--- src/rtl/seq_approx_recursive_mult.sv ---
// Sequential approximate multiplier: one exact KxK sub-multiplier swept over the
// operand chunk pairs (i,j) with i+j >= approx_lvl, accumulated into a 2N-bit sum.
module seq_approx_recursive_mult #(
    parameter int N = 16,
    parameter int K = 4
) (
    input  logic                                                 clk,
    input  logic                                                 rst,
    input  logic                                                 in_valid,
    output logic                                                 in_ready,
    input  logic [N-1:0]                                         a,
    input  logic [N-1:0]                                         b,
    input  logic [$clog2(2*(N/K))-1:0]                           approx_lvl,
    output logic                                                 out_valid,
    input  logic                                                 out_ready,
    output logic [2*N-1:0]                                       y,
    output logic [$clog2(2*(N/K))+$clog2(N/K):0]                 y_cycles
);

    localparam int M  = N / K;
    localparam int IW = $clog2(M);
    localparam int LW = $clog2(2 * M);
    localparam int CW = LW + IW + 1;
    localparam int W  = 2 * N;

    localparam logic [IW-1:0] LAST_IDX = IW'(M - 1);
    localparam logic [CW-1:0] CNT_ONE  = CW'(1);

    typedef enum logic [1:0] {
        IDLE = 2'd0,
        BUSY = 2'd1,
        DONE = 2'd2
    } state_t;

    state_t          state_r;
    state_t          next_s;
    logic [N-1:0]    a_r;
    logic [N-1:0]    b_r;
    logic [LW-1:0]   lvl_r;
    logic [W-1:0]    acc_r;
    logic [IW-1:0]   i_r;
    logic [IW-1:0]   j_r;
    logic [CW-1:0]   cnt_r;
    logic            empty_r;

    logic            accept_s;
    logic            last_s;
    logic            row_end_s;
    logic [K-1:0]    a_chunk_s;
    logic [K-1:0]    b_chunk_s;
    logic [2*K-1:0]  prod_s;
    logic [W-1:0]    term_s;
    logic [W-1:0]    sum_s;
    logic [IW-1:0]   first_i_s;
    logic [IW-1:0]   first_j_s;
    logic [IW-1:0]   next_row_j_s;
    logic            empty_s;

    // First column of a row: max(0, lvl - row); callers guarantee it is <= M-1.
    function automatic logic [IW-1:0] row_start(input logic [LW-1:0] lvl, input logic [IW:0] row);
        logic [LW:0] lvl_w;
        logic [LW:0] row_w;
        logic [LW:0] diff;
        lvl_w = {1'b0, lvl};
        row_w = (LW+1)'(row);
        if (lvl_w > row_w) begin
            diff = lvl_w - row_w;
        end else begin
            diff = {(LW+1){1'b0}};
        end
        return diff[IW-1:0];
    endfunction

    // First row that has any pair with i+j >= lvl: max(0, lvl - (M-1)).
    function automatic logic [IW-1:0] first_row(input logic [LW-1:0] lvl);
        logic [LW:0] lvl_w;
        logic [LW:0] diff;
        lvl_w = {1'b0, lvl};
        if (lvl_w > (LW+1)'(M - 1)) begin
            diff = lvl_w - (LW+1)'(M - 1);
        end else begin
            diff = {(LW+1){1'b0}};
        end
        return diff[IW-1:0];
    endfunction

    // Partial product, pair walk bookkeeping and start point of a new job.
    always_comb begin
        accept_s     = in_valid & in_ready;
        last_s       = (i_r == LAST_IDX) && (j_r == LAST_IDX);
        row_end_s    = (j_r == LAST_IDX);
        a_chunk_s    = a_r[K*i_r +: K];
        b_chunk_s    = b_r[K*j_r +: K];
        prod_s       = {{K{1'b0}}, a_chunk_s} * {{K{1'b0}}, b_chunk_s};
        term_s       = {{(W-2*K){1'b0}}, prod_s} << (K * ({1'b0, i_r} + {1'b0, j_r}));
        sum_s        = acc_r + term_s;
        next_row_j_s = row_start(lvl_r, {1'b0, i_r} + (IW+1)'(1));
        first_i_s    = first_row(approx_lvl);
        first_j_s    = row_start(approx_lvl, {1'b0, first_i_s});
        empty_s      = ({1'b0, approx_lvl} > (LW+1)'(2 * M - 2));
    end

    // State register.
    always_ff @(posedge clk) begin
        if (rst) begin
            state_r <= IDLE;
        end else begin
            state_r <= next_s;
        end
    end

    // Next-state logic; an empty job still spends one BUSY cycle so the result
    // handshake looks the same as for a single-pair job.
    always_comb begin
        next_s = state_r;
        case (state_r)
            IDLE: begin
                if (accept_s) begin
                    next_s = BUSY;
                end else begin
                    next_s = IDLE;
                end
            end
            BUSY: begin
                if (empty_r || last_s) begin
                    next_s = DONE;
                end else begin
                    next_s = BUSY;
                end
            end
            DONE: begin
                if (out_ready) begin
                    next_s = IDLE;
                end else begin
                    next_s = DONE;
                end
            end
            default: begin
                next_s = IDLE;
            end
        endcase
    end

    // Operand capture, accumulation and registered handshake/result outputs.
    always_ff @(posedge clk) begin
        if (rst) begin
            a_r       <= {N{1'b0}};
            b_r       <= {N{1'b0}};
            lvl_r     <= {LW{1'b0}};
            acc_r     <= {W{1'b0}};
            i_r       <= {IW{1'b0}};
            j_r       <= {IW{1'b0}};
            cnt_r     <= {CW{1'b0}};
            empty_r   <= 1'b0;
            y         <= {W{1'b0}};
            y_cycles  <= {CW{1'b0}};
            in_ready  <= 1'b1;
            out_valid <= 1'b0;
        end else begin
            in_ready  <= (next_s == IDLE);
            out_valid <= (next_s == DONE);
            case (state_r)
                IDLE: begin
                    if (accept_s) begin
                        a_r     <= a;
                        b_r     <= b;
                        lvl_r   <= approx_lvl;
                        acc_r   <= {W{1'b0}};
                        cnt_r   <= {CW{1'b0}};
                        i_r     <= first_i_s;
                        j_r     <= first_j_s;
                        empty_r <= empty_s;
                    end
                end
                BUSY: begin
                    if (empty_r) begin
                        y        <= {W{1'b0}};
                        y_cycles <= {CW{1'b0}};
                    end else begin
                        acc_r <= sum_s;
                        cnt_r <= cnt_r + CNT_ONE;
                        if (last_s) begin
                            y        <= sum_s;
                            y_cycles <= cnt_r + CNT_ONE;
                        end else if (row_end_s) begin
                            i_r <= i_r + IW'(1);
                            j_r <= next_row_j_s;
                        end else begin
                            j_r <= j_r + IW'(1);
                        end
                    end
                end
                default: begin
                end
            endcase
        end
    end

endmodule

--- config.mk ---
export PLATFORM = ihp-sg13g2
export DESIGN_NAME = seq_approx_recursive_mult
export DESIGN_NICKNAME = d
export VERILOG_FILES = /design/src/rtl/seq_approx_recursive_mult.sv
export SDC_FILE = /design/constraint.sdc
export NUM_CORES = 1
export LEC_CHECK = 0
export ABC_AREA = 1
export BUFFER_PORTS_ARGS = -buffer_cell sg13g2_buf_2
export CAP_MARGIN = 20
export CORE_MARGIN = 22
export CORE_UTILIZATION = 35
export CTS_CLUSTER_SIZE = 6
export DETAILED_ROUTE_END_ITERATION = 12
export GPL_ROUTABILITY_DRIVEN = 0
export HOLD_SLACK_MARGIN = 0.15
export SLEW_MARGIN = 20
export SYNTH_ARGS = -nofsm -noshare
export SYNTH_HDL_FRONTEND = slang
export SYNTH_SLANG_ARGS = --single-unit
export TNS_END_PERCENT = 10
--- constraint.sdc ---
create_clock -name clk -period 3.7 [get_ports clk]
set_input_delay 0.185 -clock clk [delete_from_list [all_inputs] [get_ports clk]]
set_output_delay 0.185 -clock clk [all_outputs]
set_load 0.05 [all_outputs]
---- Word level (Yosys, flattened, before mapping) ----
Cells that the tools add are included.
operators by class
  order comparisons ....................... 4
  $add $sub $neg .......................... 9
  multiply operators ...................... 1
  equal/unequal tests ..................... 9
  reductions and logical operators ........ 11
  muxes and demuxes ....................... 27
  shifts and indexed selects .............. 3
  bitwise operators ....................... 1
operators by type and width
  cell                                         number
  two-way mux 32 bit                           4
  one-hot mux 32 bit (2 select lines)          1
  adder 32 bit                                 1
  variable part select 16 x 5 -> 4 bit         2
  left shift 8 x 5 -> 32 bit                   1
  two-way mux 2 bit                            13
  two-way mux 6 bit                            4
  one-hot mux 6 bit (2 select lines)           1
  equality test 2 bit, second input constant   4
  multiplier 4 x 4 -> 8 bit                    1
  != test 2 bit, second input constant         4
  one-hot mux 2 bit (2 select lines)           2
  adder 6 x 1 -> 6 bit, second input constant  1
  one-hot mux 2 bit (3 select lines)           1
  AND reduction 5 bit                          1
  adder 2 x 1 -> 2 bit, second input constant  2
  logical NOT 2 bit                            2
  AND reduction 2 bit                          2
  AND reduction 4 bit                          1
  nonzero test 2 bit                           2
  subtractor 2 bit                             2
  adder 2 x 1 -> 3 bit, second input constant  1
  adder 2 x 2 -> 3 bit                         1
  > comparator 3 x 2 -> 1 bit                  1
  10 further kinds                             10
storage, ports and cells
  logic and storage cells ................. 78
  register bits after elaboration ......... 120
  output and inout bits ................... 40
  bits of input ports ..................... 39

---- Depth between registers and ports, before layout ----
Gate-level depths: netlist (run 1).
  depth in word-level cells ............... 7
  gate-level depth with buffers ........... 52
  mapped depth without buffers ............ 52

---- Worst setup path before layout (run 1) ----
Ideal clock, no wire load.
  path kind ............................... reg-to-reg
  start ................................... register j_r[0]
  end ..................................... register y[30]
  setup slack ............................. 0.267 ns
  required time ........................... 3.579 ns
  data arrival time ....................... 3.312 ns
  buffers on the path ..................... 2
  cell stages (with the launch flop) ...... 51
  clock period less this slack ............ 3.433 ns
  library setup time ...................... 0.121 ns
  cell sequence ........................... dfrbpq_1 buf_16 nand2_2 o21ai_1 nand2b_2 nand2_2 nor2_2 inv_1 nand3_1 buf_4 nand2_2 xnor2_1 nand2_2 nor2_2 nand2_2 xnor2_1 nor2_1 nor2_1 [... 15 more ...] nand2_2 nand2_2 nand2_2 nand2_2 nand2_2 nand2_1 nand2_2 nand2_2 nand2_2 nand2_2 nand2_2 nand2_1 nand2_2 nand2_2 nand2_2 nand2_2 nand3_1 a21oi_2
on the way
  cells in the longest elaborated chain, start to end .. 6
  elaborated cells between the ends (all ways) .. 11
  those cells by class .................... 2 x add/sub; 1 x mul; 1 x eq/ne; 2 x shift; 2 x mux; 3 x reduce/logical
ends and longest elaborated chain
  element                               RTL line  source
  start, declared                       42        logic [IW-1:0] j_r;
  start signal, assigned                152       j_r <= {IW{1'b0}};
  start signal, assigned                171       j_r <= first_j_s;
  start signal, assigned                187       j_r <= next_row_j_s;
  variable part select 16 x 5 -> 4 bit  93        b_chunk_s = b_r[K*j_r +: K];
  multiplier 4 x 4 -> 8 bit             94        prod_s = {{K{1'b0}}, a_chunk_s} * {{K{1'b0}}, b_chunk_s};
  left shift 8 x 5 -> 32 bit            95        term_s = {{(W-2*K){1'b0}}, prod_s} << (K * ({1'b0, i_r} + {1'b0, j_r}));
  adder 32 bit                          96        sum_s = acc_r + term_s;
  two-way mux 32 bit                    182       if (last_s) begin
  two-way mux 32 bit                    176       if (empty_r) begin
  end signal, assigned                  155       y <= {W{1'b0}};
  end signal, assigned                  177       y <= {W{1'b0}};
  end signal, assigned                  183       y <= sum_s;
  end, declared                         16        output logic [2*N-1:0] y,
Several ways; a longest one is shown, not always the timed one. The select of a mux whose other input is x is not followed.
A chain may end at the register's enable or synchronous reset.

---- Worst setup path in the final report (run 1) ----
  start ................................... register i_r[0]
  end ..................................... register acc_r[5]
on the way
  cells in the longest elaborated chain, start to end .. 6
  elaborated cells between the ends (all ways) .. 7
  those cells by class .................... 2 x add/sub; 1 x mul; 2 x shift; 2 x mux
ends and longest elaborated chain
  element                                  RTL line  source
  start, declared                          41        logic [IW-1:0] i_r;
  start signal, assigned                   151       i_r <= {IW{1'b0}};
  start signal, assigned                   170       i_r <= first_i_s;
  start signal, assigned                   186       i_r <= i_r + IW'(1);
  variable part select 16 x 5 -> 4 bit     92        a_chunk_s = a_r[K*i_r +: K];
  multiplier 4 x 4 -> 8 bit                94
  left shift 8 x 5 -> 32 bit (*)           95
  adder 32 bit (*)                         96
  two-way mux 32 bit (*)                   176
  one-hot mux 32 bit (2 select lines) (*)  162       case (state_r)
  end signal, assigned                     150       acc_r <= {W{1'b0}};
  end signal, assigned                     168       acc_r <= {W{1'b0}};
  end signal, assigned                     180       acc_r <= sum_s;
  end, declared                            40        logic [W-1:0] acc_r;
Every way passes the cells marked *; elsewhere a longest branch is shown, timed or not. The select of a mux whose other input is x is not followed.

==> metrics.csv, run 1 <==
stage,metric,value,unit
clocking,# clock sinks,119,
synth,Synth area leader,dfrbpq_1,
placed_design,Setup WS pre-CTS,-153,ps
floorplan,Initial Utilization,35.3,%
global_route,largest net degree at the start of global routing,17,
floorplan,die area,60300,um2
synth,top cell type's share of synthesized area,41.0,%
detailed_routing,total routed wirelength,30300,um
clocking,TritonCTS clock tree,done,
detailed_routing,drt wl/cell,19.9,um
timing,Worst Skew,14.1,ps
synth,top post-synthesis cells by area,"dfrbpq_1 41%, nand2_1 13%, a21oi_1 8.9%",
timing,ratio of final minimum period to clock period,107,%
detailed_routing,drt pass-1 iters,5,
global_route,first-pass GRT wire length,47200,um
timing,Hold Fails Final Rpt,0,
timing,final setup violation count,15,
min_path,HP Class,reg2reg,
detailed_routing,Metal2 WL,16500,um
detailed_routing,Metal4 wire len,837,um
setup_path,Worst path most repeated cell,buf_1,
setup_path,Max Fanout on Critical Path,7,
timing,FMAX,252,MHz
run,number of max-cap violations,0,
finish,fin nets,1558,
detailed_routing,WL Metal3,13000,um
clocking,H-tree levels,5,
placed_design,IO Port Bufs,78,
status,outcome,"complete, but fails checks",
floorplan,core area,40300,um2
setup_path,largest stage delay on the critical path,230,ps
global_route,vias in the first global route,7835,
setup_path,FF-to-FF path depth,46,
floorplan,num rows,53,
power,Leak,1430,nW
detailed_routing,DR DRC count,0,
synth,Synth Flop Type,dfrbpq_1,
setup_path,crit path from,i_r[0]$_SDFFE_PP0P_,
detailed_routing,"antenna viol nets, final",0,
synth,#FFs+latches synth,119,
finish,area grow syn2layout,34.2,%
synth,Syn Inst Count,1074,
floorplan,Die Ht,246,um
timing,Tightest Pin Transition,374,ps
timing,"Slew Viols, Final",0,
finish,ant diodes,0,
setup_path,CP required,3940,ps
synth,Syn. warnings,1,
finish,fraction of layout cells with a size suffix above 1,17.7,%
setup_path,CP arrival,4210,ps
detailed_routing,vias per cell,5.22,
floorplan,tap cell count,0,
placed_design,Final HPWL DP,22100,um
timing,Slew headroom,85.1,%
setup_path,Critical Path Sink Type,flip-flop,
finish,Layout fillers,2424,
setup_path,slowest CP cell,dfrbpq_2,
power,Tot Pwr,0.00424,W
timing,Final Worst Setup Slack,-264,ps
synth,synth cell count leaders,"247 x nand2_1, 140 x a21oi_1, 119 x dfrbpq_1, 98 x inv_1, 95 x nor2_1",
status,failing checks,"max-fanout violations, negative setup slack",
clocking,clk buf depth,3,
synth,Post-Syn Area,14200,um2
floorplan,num ports,79,
synth,post-synthesis cell type count,34,
timing,Final Critical Period,3960,ps
synth,most common cell in the synthesized netlist,nand2_1,
global_route,Overflow after GRT,0,
min_path,hold path startpoint,b_r[4]$_SDFFE_PP0P_,
floorplan,Die Wd,246,um
global_route,Tot GR Track Use,6.48,%
power,Peak VDD IR,5380,uV
finish,Final Core Density,47.3,%
min_path,hold path cells,2,
clocking,clk slew on worst S/H paths,20,ps
clocking,clock buffer count from CTS,49,
placed_design,dpl cell area,15900,um2
timing,max-fanout violation count,1,
clocking,clk root buf,buf_8,
setup_path,Crit Path Category,reg2reg,
synth,"Avg Cell Area, Syn",13.2,um2
setup_path,CP startpoint kind,flip-flop,
power,PD cells,222,nW/um2
synth,register area share after synthesis,41.0,%
global_route,initial antenna violation count,0,
detailed_routing,Starting DRT DRC Count,303,
detailed_routing,via count,7966,
timing,RSZ-0062 raised after global routing,true,
setup_path,reg2reg start,i_r[0]$_SDFFE_PP0P_,
clocking,Clock Latency Late Sink,380,ps
finish,final instance area,19100,um2
==> layout make-up <==
cell class,count,area (um2),share of cell area (%)
Multi-Input combinational cell,799,7290,38.2
Sequential cell,119,5840,30.6
Timing Repair Buffer,325,2920,15.3
Clock buffer,49,1500,7.88
Tie cell,119,864,4.53
Inverter,106,613,3.21
Clock inverter,9,49.0,0.257
==> critical path, delay by kind of cell, from the launching register on <==
| family | cells | cell delay [ps] |
|---|---|---|
| flip-flops | 1 | 230 |
| AND/OR/NAND/NOR | 13 | 1060 |
| XOR/XNOR | 2 | 300 |
| AO/OA/AOI/OAI | 3 | 240 |
| buffers and inverters | 28 | 1950 |
==> layout by cell type (no fill, tap or decap), drive strengths merged <==
cell type,Yosys,final
a221oi,3,3
or2,3,3
nand2,304,304
xor2,14,14
buf,49,334
nand3,43,43
inv,106,115
nor4,1,1
nand2b,31,31
nor3,6,6
o21ai,58,58
dfrbpq,119,119
dlygate4sd3,0,40
nor2b,21,21
and3,2,2
nand4,6,6
xnor2,34,34
a22oi,8,8
tiehi,1,119
nor2,110,110
a21oi,147,147
a21o,2,2
nand3b,3,3
and2,3,3
==> state kept, by name, indices dropped and copies added, names as in the netlist, 3 cells and up <==
register / flops
acc_r: 32
y: 32
a_r: 16
cnt_r: 6
lvl_r: 3
y_cycles: 6
b_r: 16
==> worst paths after layout <==
path,to,slack [ps]
setup / recovery,acc_r[5]$_SDFFE_PP0P_,-260
hold reg to reg,b_r[4]$_SDFFE_PP0P_,290
setup reg to reg,acc_r[5]$_SDFFE_PP0P_,-260
hold / removal,b_r[4]$_SDFFE_PP0P_,290
==> power by group <==
part           internal [W]  total, W  switching [W]
sequential          0.00181   0.00184      0.0000238
combinational      0.000239  0.000597       0.000358
clock               0.00129   0.00181       0.000518
==> logic make-up (layout without fill, tap and decap cells) <==
kind of cell	count (synthesis)	after routing	share of synthesized area, %
other	1	119	0.0511
flip-flops	119	119	41.0
XOR/XNOR	48	48	4.90
buffers and inverters	155	489	8.67
AND/OR/NAND/NOR	533	533	30.9
AO/OA/AOI/OAI	218	218	14.4
==> stage by stage <==
| stage | std cells | setup TNS (ps) | hold WS (ps) |
|---|---|---|---|
| finish | 1526 | -1570 | 288 |
| global route | 1526 | -8440 | 300 |
| CTS | 1473 | 0 | 288 |
| detailed placement | 1316 | -601 | 281 |
| global placement | 1316 | -138 | 279 |
| floorplan | 1192 | 0 | 266 |
==> routing by layer <==
metal | track usage (%) | vias to the layer above | part of all wire (%)
Metal1 | - | 4281 | -
Metal2 | 16.0 | 3534 | 54
Metal3 | 10.4 | 151 | 43
Metal4 | 0.165 | 0 | 2.8
Metal5 | 0 | - | 0
==> repair_timing <==
item	4_1_cts	5_1_grt
pin swaps	13	37
hold endpoints to repair	41	0
setup buffers	59	58
resized for setup	11	38
setup endpoints to repair	10	28
hold buffers	40	0
No activity file was read; power rests on OpenSTA's default activity.
==> run 2: changes to the inputs <==
--- a/config.mk
+++ b/config.mk
@@ -14,6 +14,7 @@
 export DETAILED_ROUTE_END_ITERATION = 12
 export GPL_ROUTABILITY_DRIVEN = 0
 export HOLD_SLACK_MARGIN = 0.15
+export RECOVER_POWER = 50
 export SLEW_MARGIN = 20
 export SYNTH_ARGS = -nofsm -noshare
 export SYNTH_HDL_FRONTEND = slang
==> metrics.csv, run 2 (synthesis results as in run 1) <==
stage,metric,value,unit,change
power,Comb pwr share,14.1,%,about the same
clocking,clk root buf,buf_8,,unchanged
power,Int Power,0.00334,W,about the same
timing,ratio of final minimum period to clock period,107,%,about the same
setup_path,largest stage delay on the critical path,230,ps,about the same
placed_design,IO Port Bufs,78,,unchanged
finish,fin nets,1558,,unchanged
min_path,hold endpoint,a_r[10]$_SDFFE_PP0P_,,was b_r[4]$_SDFFE_PP0P_
global_route,Tot GR Track Use,6.48,%,unchanged
finish,Top Registers,"acc_r (32), y (32)",,unchanged
setup_path,CP required,3940,ps,about the same
clocking,Clock Latency Late Sink,380,ps,about the same
detailed_routing,total routed wirelength,30300,um,about the same
global_route,initial antenna violation count,0,,unchanged
power,Seq pwr share,43.3,%,about the same
floorplan,tap cell count,0,,unchanged
setup_path,CP startpoint kind,flip-flop,,unchanged
global_route,vias in the first global route,7835,,unchanged
min_path,hold path startpoint,a_r[10]$_SDFFE_PP0P_,,was b_r[4]$_SDFFE_PP0P_
timing,Slew headroom,85.1,%,about the same
min_path,hold path cells,2,,unchanged
timing,Hold Fails Final Rpt,0,,unchanged
timing,worst hold slack,288,ps,about the same
floorplan,core area,40300,um2,unchanged
detailed_routing,via count,7969,,"was 7,966"
floorplan,die area,60300,um2,unchanged
detailed_routing,drt wl/cell,19.9,um,about the same
timing,"Slew Viols, Final",0,,unchanged
clocking,clock buffer count from CTS,49,,unchanged
finish,area grow syn2layout,33.7,%,was 34.2%
floorplan,Initial Utilization,35.3,%,unchanged
finish,Final Core Density,47.2,%,was 47.3%
power,Net Switching,0.000901,W,was 0.000900 W
power,Peak VDD IR,5380,uV,about the same
detailed_routing,Metal2 WL,16400,um,"was 16,500 um"
detailed_routing,vias per cell,5.22,,about the same
status,failing checks,"max-fanout violations, negative setup slack",,unchanged
run,number of max-cap violations,0,,unchanged
setup_path,Critical Path Sink Type,flip-flop,,unchanged
timing,RSZ-0062 raised after global routing,true,,unchanged
setup_path,reg2reg start,i_r[0]$_SDFFE_PP0P_,,unchanged
clocking,TritonCTS clock tree,done,,unchanged
detailed_routing,DR DRC count,0,,unchanged
setup_path,slowest CP cell,dfrbpq_2,,unchanged
power,PD cells,223,nW/um2,was 222 nW/um2
clocking,clk buf depth,3,,unchanged
power,switching share of total power,21.2,%,about the same
timing,final setup violation count,15,,unchanged
timing,Final Worst Setup Slack,-267,ps,was -264 ps
clocking,# clock sinks,119,,unchanged
setup_path,FF-to-FF path depth,46,,unchanged
power,Leak,1430,nW,about the same
global_route,largest net degree at the start of global routing,17,,unchanged
setup_path,Worst path most repeated cell,buf_1,,unchanged
detailed_routing,"antenna viol nets, final",0,,unchanged
clocking,H-tree levels,5,,unchanged
timing,Worst Skew,13.6,ps,was 14.1 ps
setup_path,CP arrival,4210,ps,about the same
detailed_routing,Metal4 wire len,879,um,was 837 um
finish,Layout fillers,2436,,"was 2,424"
floorplan,Die Wd,246,um,unchanged
detailed_routing,Starting DRT DRC Count,334,,was 303
power,Tot Pwr,0.00424,W,about the same
timing,Final Critical Period,3970,ps,was 3960 ps
finish,"most common cell after layout, fill and taps aside",buf_1,,was nand2_1
global_route,Overflow after GRT,0,,unchanged
setup_path,Crit Path Category,reg2reg,,unchanged
timing,FMAX,252,MHz,about the same
floorplan,num ports,79,,unchanged
global_route,first-pass GRT wire length,47200,um,unchanged
finish,most frequent cells in the layout,"234 x buf_1, 232 x nand2_1, 131 x a21oi_1",,"was 232 x nand2_1, 194 x buf_1, 131 x a21oi_1"
placed_design,Final HPWL DP,22100,um,unchanged
finish,ant diodes,0,,unchanged
setup_path,Worst R2R End,acc_r[5]$_SDFFE_PP0P_,,unchanged
detailed_routing,drt pass-1 iters,5,,unchanged
timing,max-fanout violation count,1,,unchanged
floorplan,num rows,53,,unchanged
detailed_routing,WL Metal3,13000,um,about the same
setup_path,Max Fanout on Critical Path,7,,unchanged
min_path,HP Class,reg2reg,,unchanged
setup_path,r2r setup slk,-270,ps,was -260 ps
floorplan,Die Ht,246,um,unchanged
finish,fraction of layout cells with a size suffix above 1,15.1,%,was 17.7%
clocking,clk slew on worst S/H paths,20,ps,about the same
power,Clock Power Share,42.6,%,about the same
status,outcome,"complete, but fails checks",,unchanged
timing,Tightest Pin Transition,373,ps,was 374 ps
## run 2: how the worst max path moves through the flow
stage	startpoint	endpoint	slack, ps	depth (start not counted)
4_1_cts	j_r[0]$_SDFFE_PP0P_	y[30]$_SDFFE_PP0P_	2	50
2_1_floorplan	j_r[0]$_SDFFE_PP0P_	y[30]$_SDFFE_PP0P_	270	50
6_report	i_r[0]$_SDFFE_PP0P_	acc_r[5]$_SDFFE_PP0P_	-270	46
5_1_grt	i_r[0]$_SDFFE_PP0P_	acc_r[5]$_SDFFE_PP0P_	-550	47
3_5_place_dp	j_r[0]$_SDFFE_PP0P_	y[30]$_SDFFE_PP0P_	-150	49
3_3_place_gp	j_r[0]$_SDFFE_PP0P_	y[30]$_SDFFE_PP0P_	-80	49
## run 2: area by class of cell
| class | instances | area, um2 | share of cell area (%) |
|---|---|---|---|
| clock buffer | 49 | 1500 | 7.91 |
| clock inverter | 9 | 49.0 | 0.258 |
| inverter | 106 | 613 | 3.23 |
| multi-input combinational | 799 | 7290 | 38.4 |
| sequential | 119 | 5840 | 30.7 |
| tie | 119 | 864 | 4.54 |
| timing repair buffer | 325 | 2840 | 15.0 |
## run 2: power by group through the flow
stage | Sequential (W) | Clock [W] | Combinational, W
global placement | 0.00185 | 0 | 0.000459
CTS | 0.00184 | 0.00184 | 0.000544
floorplan | 0.00184 | 0 | 0.000357
global route | 0.00184 | 0.00191 | 0.000666
finish | 0.00184 | 0.00181 | 0.000598
detailed placement | 0.00185 | 0 | 0.000463
## run 2: worst max-delay path: cells and delay by family, from the launching register on
family / cells / cell delay (ps)
buf+inv: 28 / 1990
flops: 1 / 230
xor+xnor: 2 / 300
compound gates: 3 / 240
simple gates: 13 / 1060
## run 2: through the flow
| stage | instances | worst slack [ps] | instance area, um2 | setup TNS [ps] |
|---|---|---|---|---|
| after floorplan | 1192 | 267 | 15100 | 0 |
| after global placement | 1316 | -78.6 | 15900 | -138 |
| after detailed placement | 1316 | -153 | 15900 | -601 |
| after CTS | 1473 | 1.93 | 18600 | 0 |
| after global routing | 1526 | -549 | 19000 | -8440 |
| final | 1526 | -267 | 19000 | -1560 |
## run 2: timing repair
action	CTS	global route
endpoints found under the hold margin	41	0
resized for setup	11	38
hold buffers	40	0
pin swaps	13	37
setup buffers	59	58
setup endpoints to repair	10	28
## run 2: layer usage
layer   share of wire (%)  GRT usage (%)
Metal2                 54           16.0
Metal4                2.9          0.165
Metal3                 43           10.4
Metal5              0.020              0
==> run 3: changes to the inputs <==
--- a/config.mk
+++ b/config.mk
@@ -13,10 +13,9 @@
 export CTS_CLUSTER_SIZE = 6
 export DETAILED_ROUTE_END_ITERATION = 12
 export GPL_ROUTABILITY_DRIVEN = 0
-export HOLD_SLACK_MARGIN = 0.15
+export HOLD_SLACK_MARGIN = 0.02
 export RECOVER_POWER = 50
 export SLEW_MARGIN = 20
 export SYNTH_ARGS = -nofsm -noshare
 export SYNTH_HDL_FRONTEND = slang
 export SYNTH_SLANG_ARGS = --single-unit
-export TNS_END_PERCENT = 10
==> metrics.csv, run 3 (synthesis results as in run 1) <==
stage,metric,value,unit,change
status,outcome,"complete, but fails checks",,unchanged
status,failing checks,"max-fanout violations, negative setup slack",,unchanged
power,Peak VDD IR,5380,uV,about the same
timing,ratio of final minimum period to clock period,107,%,about the same
global_route,Tot GR Track Use,6.39,%,was 6.48%
global_route,gr busiest metal,Metal2,,unchanged
floorplan,Initial Utilization,35.3,%,unchanged
floorplan,num ports,79,,unchanged
setup_path,Max Fanout on Critical Path,7,,unchanged
detailed_routing,via count,7925,,"was 7,969"
run,number of max-cap violations,0,,unchanged
clocking,H-tree levels,5,,unchanged
detailed_routing,Starting DRT DRC Count,335,,was 334
timing,Worst Skew,13.2,ps,was 13.6 ps
placed_design,dpl cells,1316,,unchanged
global_route,Metal4 Usage GRT,0.0573,%,was 0.165%
setup_path,CP required,3940,ps,about the same
global_route,first-pass GRT wire length,46500,um,"was 47,200 um"
timing,Hold Fails Final Rpt,0,,unchanged
finish,"most common cell after layout, fill and taps aside",buf_1,,unchanged
setup_path,reg2reg start,i_r[0]$_SDFFE_PP0P_,,unchanged
timing,max-fanout violation count,1,,unchanged
setup_path,slowest CP cell,dfrbpq_2,,unchanged
timing,Slew headroom,85.3,%,was 85.1%
finish,most frequent cells in the layout,"241 x buf_1, 229 x nand2_1, 129 x a21oi_1",,"was 234 x buf_1, 232 x nand2_1, 131 x a21oi_1"
placed_design,Final HPWL DP,22100,um,unchanged
finish,area grow syn2layout,32.1,%,was 33.7%
global_route,largest net degree at the start of global routing,17,,unchanged
floorplan,Die Wd,246,um,unchanged
clocking,Clock Latency Late Sink,380,ps,about the same
detailed_routing,total routed wirelength,30100,um,"was 30,300 um"
finish,fraction of layout cells with a size suffix above 1,15.5,%,was 15.1%
min_path,hold path cells,3,,was 2
setup_path,r2r setup slk,-250,ps,was -270 ps
timing,Final Critical Period,3950,ps,was 3970 ps
setup_path,CP startpoint kind,flip-flop,,unchanged
min_path,hold endpoint,empty_r$_SDFFE_PP0P_,,was a_r[10]$_SDFFE_PP0P_
floorplan,die area,60300,um2,unchanged
setup_path,Crit Path Category,reg2reg,,unchanged
clocking,clk slew on worst S/H paths,20,ps,about the same
power,PD cells,226,nW/um2,was 223 nW/um2
timing,final setup violation count,13,,was 15
floorplan,Die Ht,246,um,unchanged
timing,worst hold slack,40.2,ps,was 288 ps
global_route,Overflow after GRT,0,,unchanged
detailed_routing,vias per cell,5.23,,was 5.22
clocking,clk buf depth,3,,unchanged
floorplan,tap cell count,0,,unchanged
global_route,vias in the first global route,7706,,"was 7,835"
timing,"Slew Viols, Final",0,,unchanged
finish,Top Registers,"acc_r (32), y (32)",,unchanged
global_route,initial antenna violation count,0,,unchanged
detailed_routing,drt pass-1 iters,7,,was 5
detailed_routing,DR DRC count,0,,unchanged
finish,fin nets,1546,,"was 1,558"
detailed_routing,"antenna viol nets, final",0,,unchanged
setup_path,CP arrival,4200,ps,was 4210 ps
placed_design,IO Port Bufs,78,,unchanged
clocking,TritonCTS clock tree,done,,unchanged
finish,ant diodes,0,,unchanged
setup_path,Worst path most repeated cell,buf_1,,unchanged
global_route,global routing usage on Metal2,15.8,%,was 16.0%
power,Leak,1440,nW,was 1430 nW
setup_path,Worst R2R End,acc_r[5]$_SDFFE_PP0P_,,unchanged
detailed_routing,drt wl/cell,19.9,um,about the same
timing,TNS Setup,-1520,ps,was -1560 ps
min_path,hold path startpoint,approx_lvl[2],,was a_r[10]$_SDFFE_PP0P_
setup_path,FF-to-FF path depth,46,,unchanged
timing,Tightest Pin Transition,370,ps,was 373 ps
floorplan,num rows,53,,unchanged
clocking,clk root buf,buf_8,,unchanged
floorplan,core area,40300,um2,unchanged
timing,FMAX,253,MHz,was 252 MHz
timing,Final Worst Setup Slack,-251,ps,was -267 ps
setup_path,largest stage delay on the critical path,230,ps,about the same
clocking,# clock sinks,119,,unchanged
clocking,clock buffer count from CTS,49,,unchanged
global_route,Metal3 Use GR,10.3,%,was 10.4%
min_path,HP Class,in2reg,,was reg2reg
timing,RSZ-0062 raised after global routing,true,,unchanged
placed_design,Setup WS pre-CTS,-153,ps,unchanged
finish,"Cell Count, Final, Fillers Out",1514,,"was 1,526"
setup_path,Critical Path Sink Type,flip-flop,,unchanged
run 3: cell count changes in the layout (fill, tap and decap cells not counted), sizes merged:
| cell | previous run | this run |
|---|---|---|
| buf | 334 | 340 |
| dlygate4sd3 | 40 | 22 |
run 3: worst max-delay path by stage:
stage	slack [ps]	startpoint	end	cells after the start
after floorplan	270	j_r[0]$_SDFFE_PP0P_	y[30]$_SDFFE_PP0P_	50
after global placement	-80	j_r[0]$_SDFFE_PP0P_	y[30]$_SDFFE_PP0P_	49
after detailed placement	-150	j_r[0]$_SDFFE_PP0P_	y[30]$_SDFFE_PP0P_	49
after CTS	2	j_r[0]$_SDFFE_PP0P_	y[30]$_SDFFE_PP0P_	50
after global routing	-530	i_r[0]$_SDFFE_PP0P_	acc_r[5]$_SDFFE_PP0P_	47
final	-250	i_r[0]$_SDFFE_PP0P_	acc_r[5]$_SDFFE_PP0P_	46
run 3: area by class of cell:
class	instances	area, um2
fillers	2453	21500
multi-input cells	799	7320
flip-flops and latches	119	5840
repair buffers	313	2590
clock buffers	49	1500
tie cells	119	864
inverters	106	613
clock inverters	9	49.0
run 3: repair_timing:
item,4_1_cts,5_1_grt
endpoints found under the setup margin,10,28
cloned,0,0
pin swaps,13,41
resized for setup,11,42
hold buffers,20,2
setup buffers,59,70
endpoints found under the hold margin,22,2
run 3: per-stage QoR:
stage / power (W) / utilization, % / area [um2]
floorplan: 0.00220 / - / 15100
global placement: 0.00231 / 39.4 / 15900
detailed placement: 0.00231 / 39.4 / 15900
CTS: 0.00421 / 45.2 / 18200
global route: 0.00442 / 46.6 / 18800
finish: 0.00424 / 46.6 / 18800
run 3: report_power, final:
group | internal [W] | switching [W]
registers | 0.00181 | 0.0000237
logic | 0.000233 | 0.000360
clock network | 0.00129 | 0.000519
total | 0.00333 | 0.000902
run 3: worst max-delay path, delay by kind of cell (launching register included):
kind,cells,cell delay [ps]
compound gates,3,250
xor+xnor,2,300
buf+inv,28,1970
flops,1,230
simple gates,13,1070
run 3: routing by layer:
layer   vias to the layer above  wire [um]
Metal1                     4260          -
Metal3                      164      13100
Metal2                     3499      16100
Metal4                        2        887
Metal5                        -          3
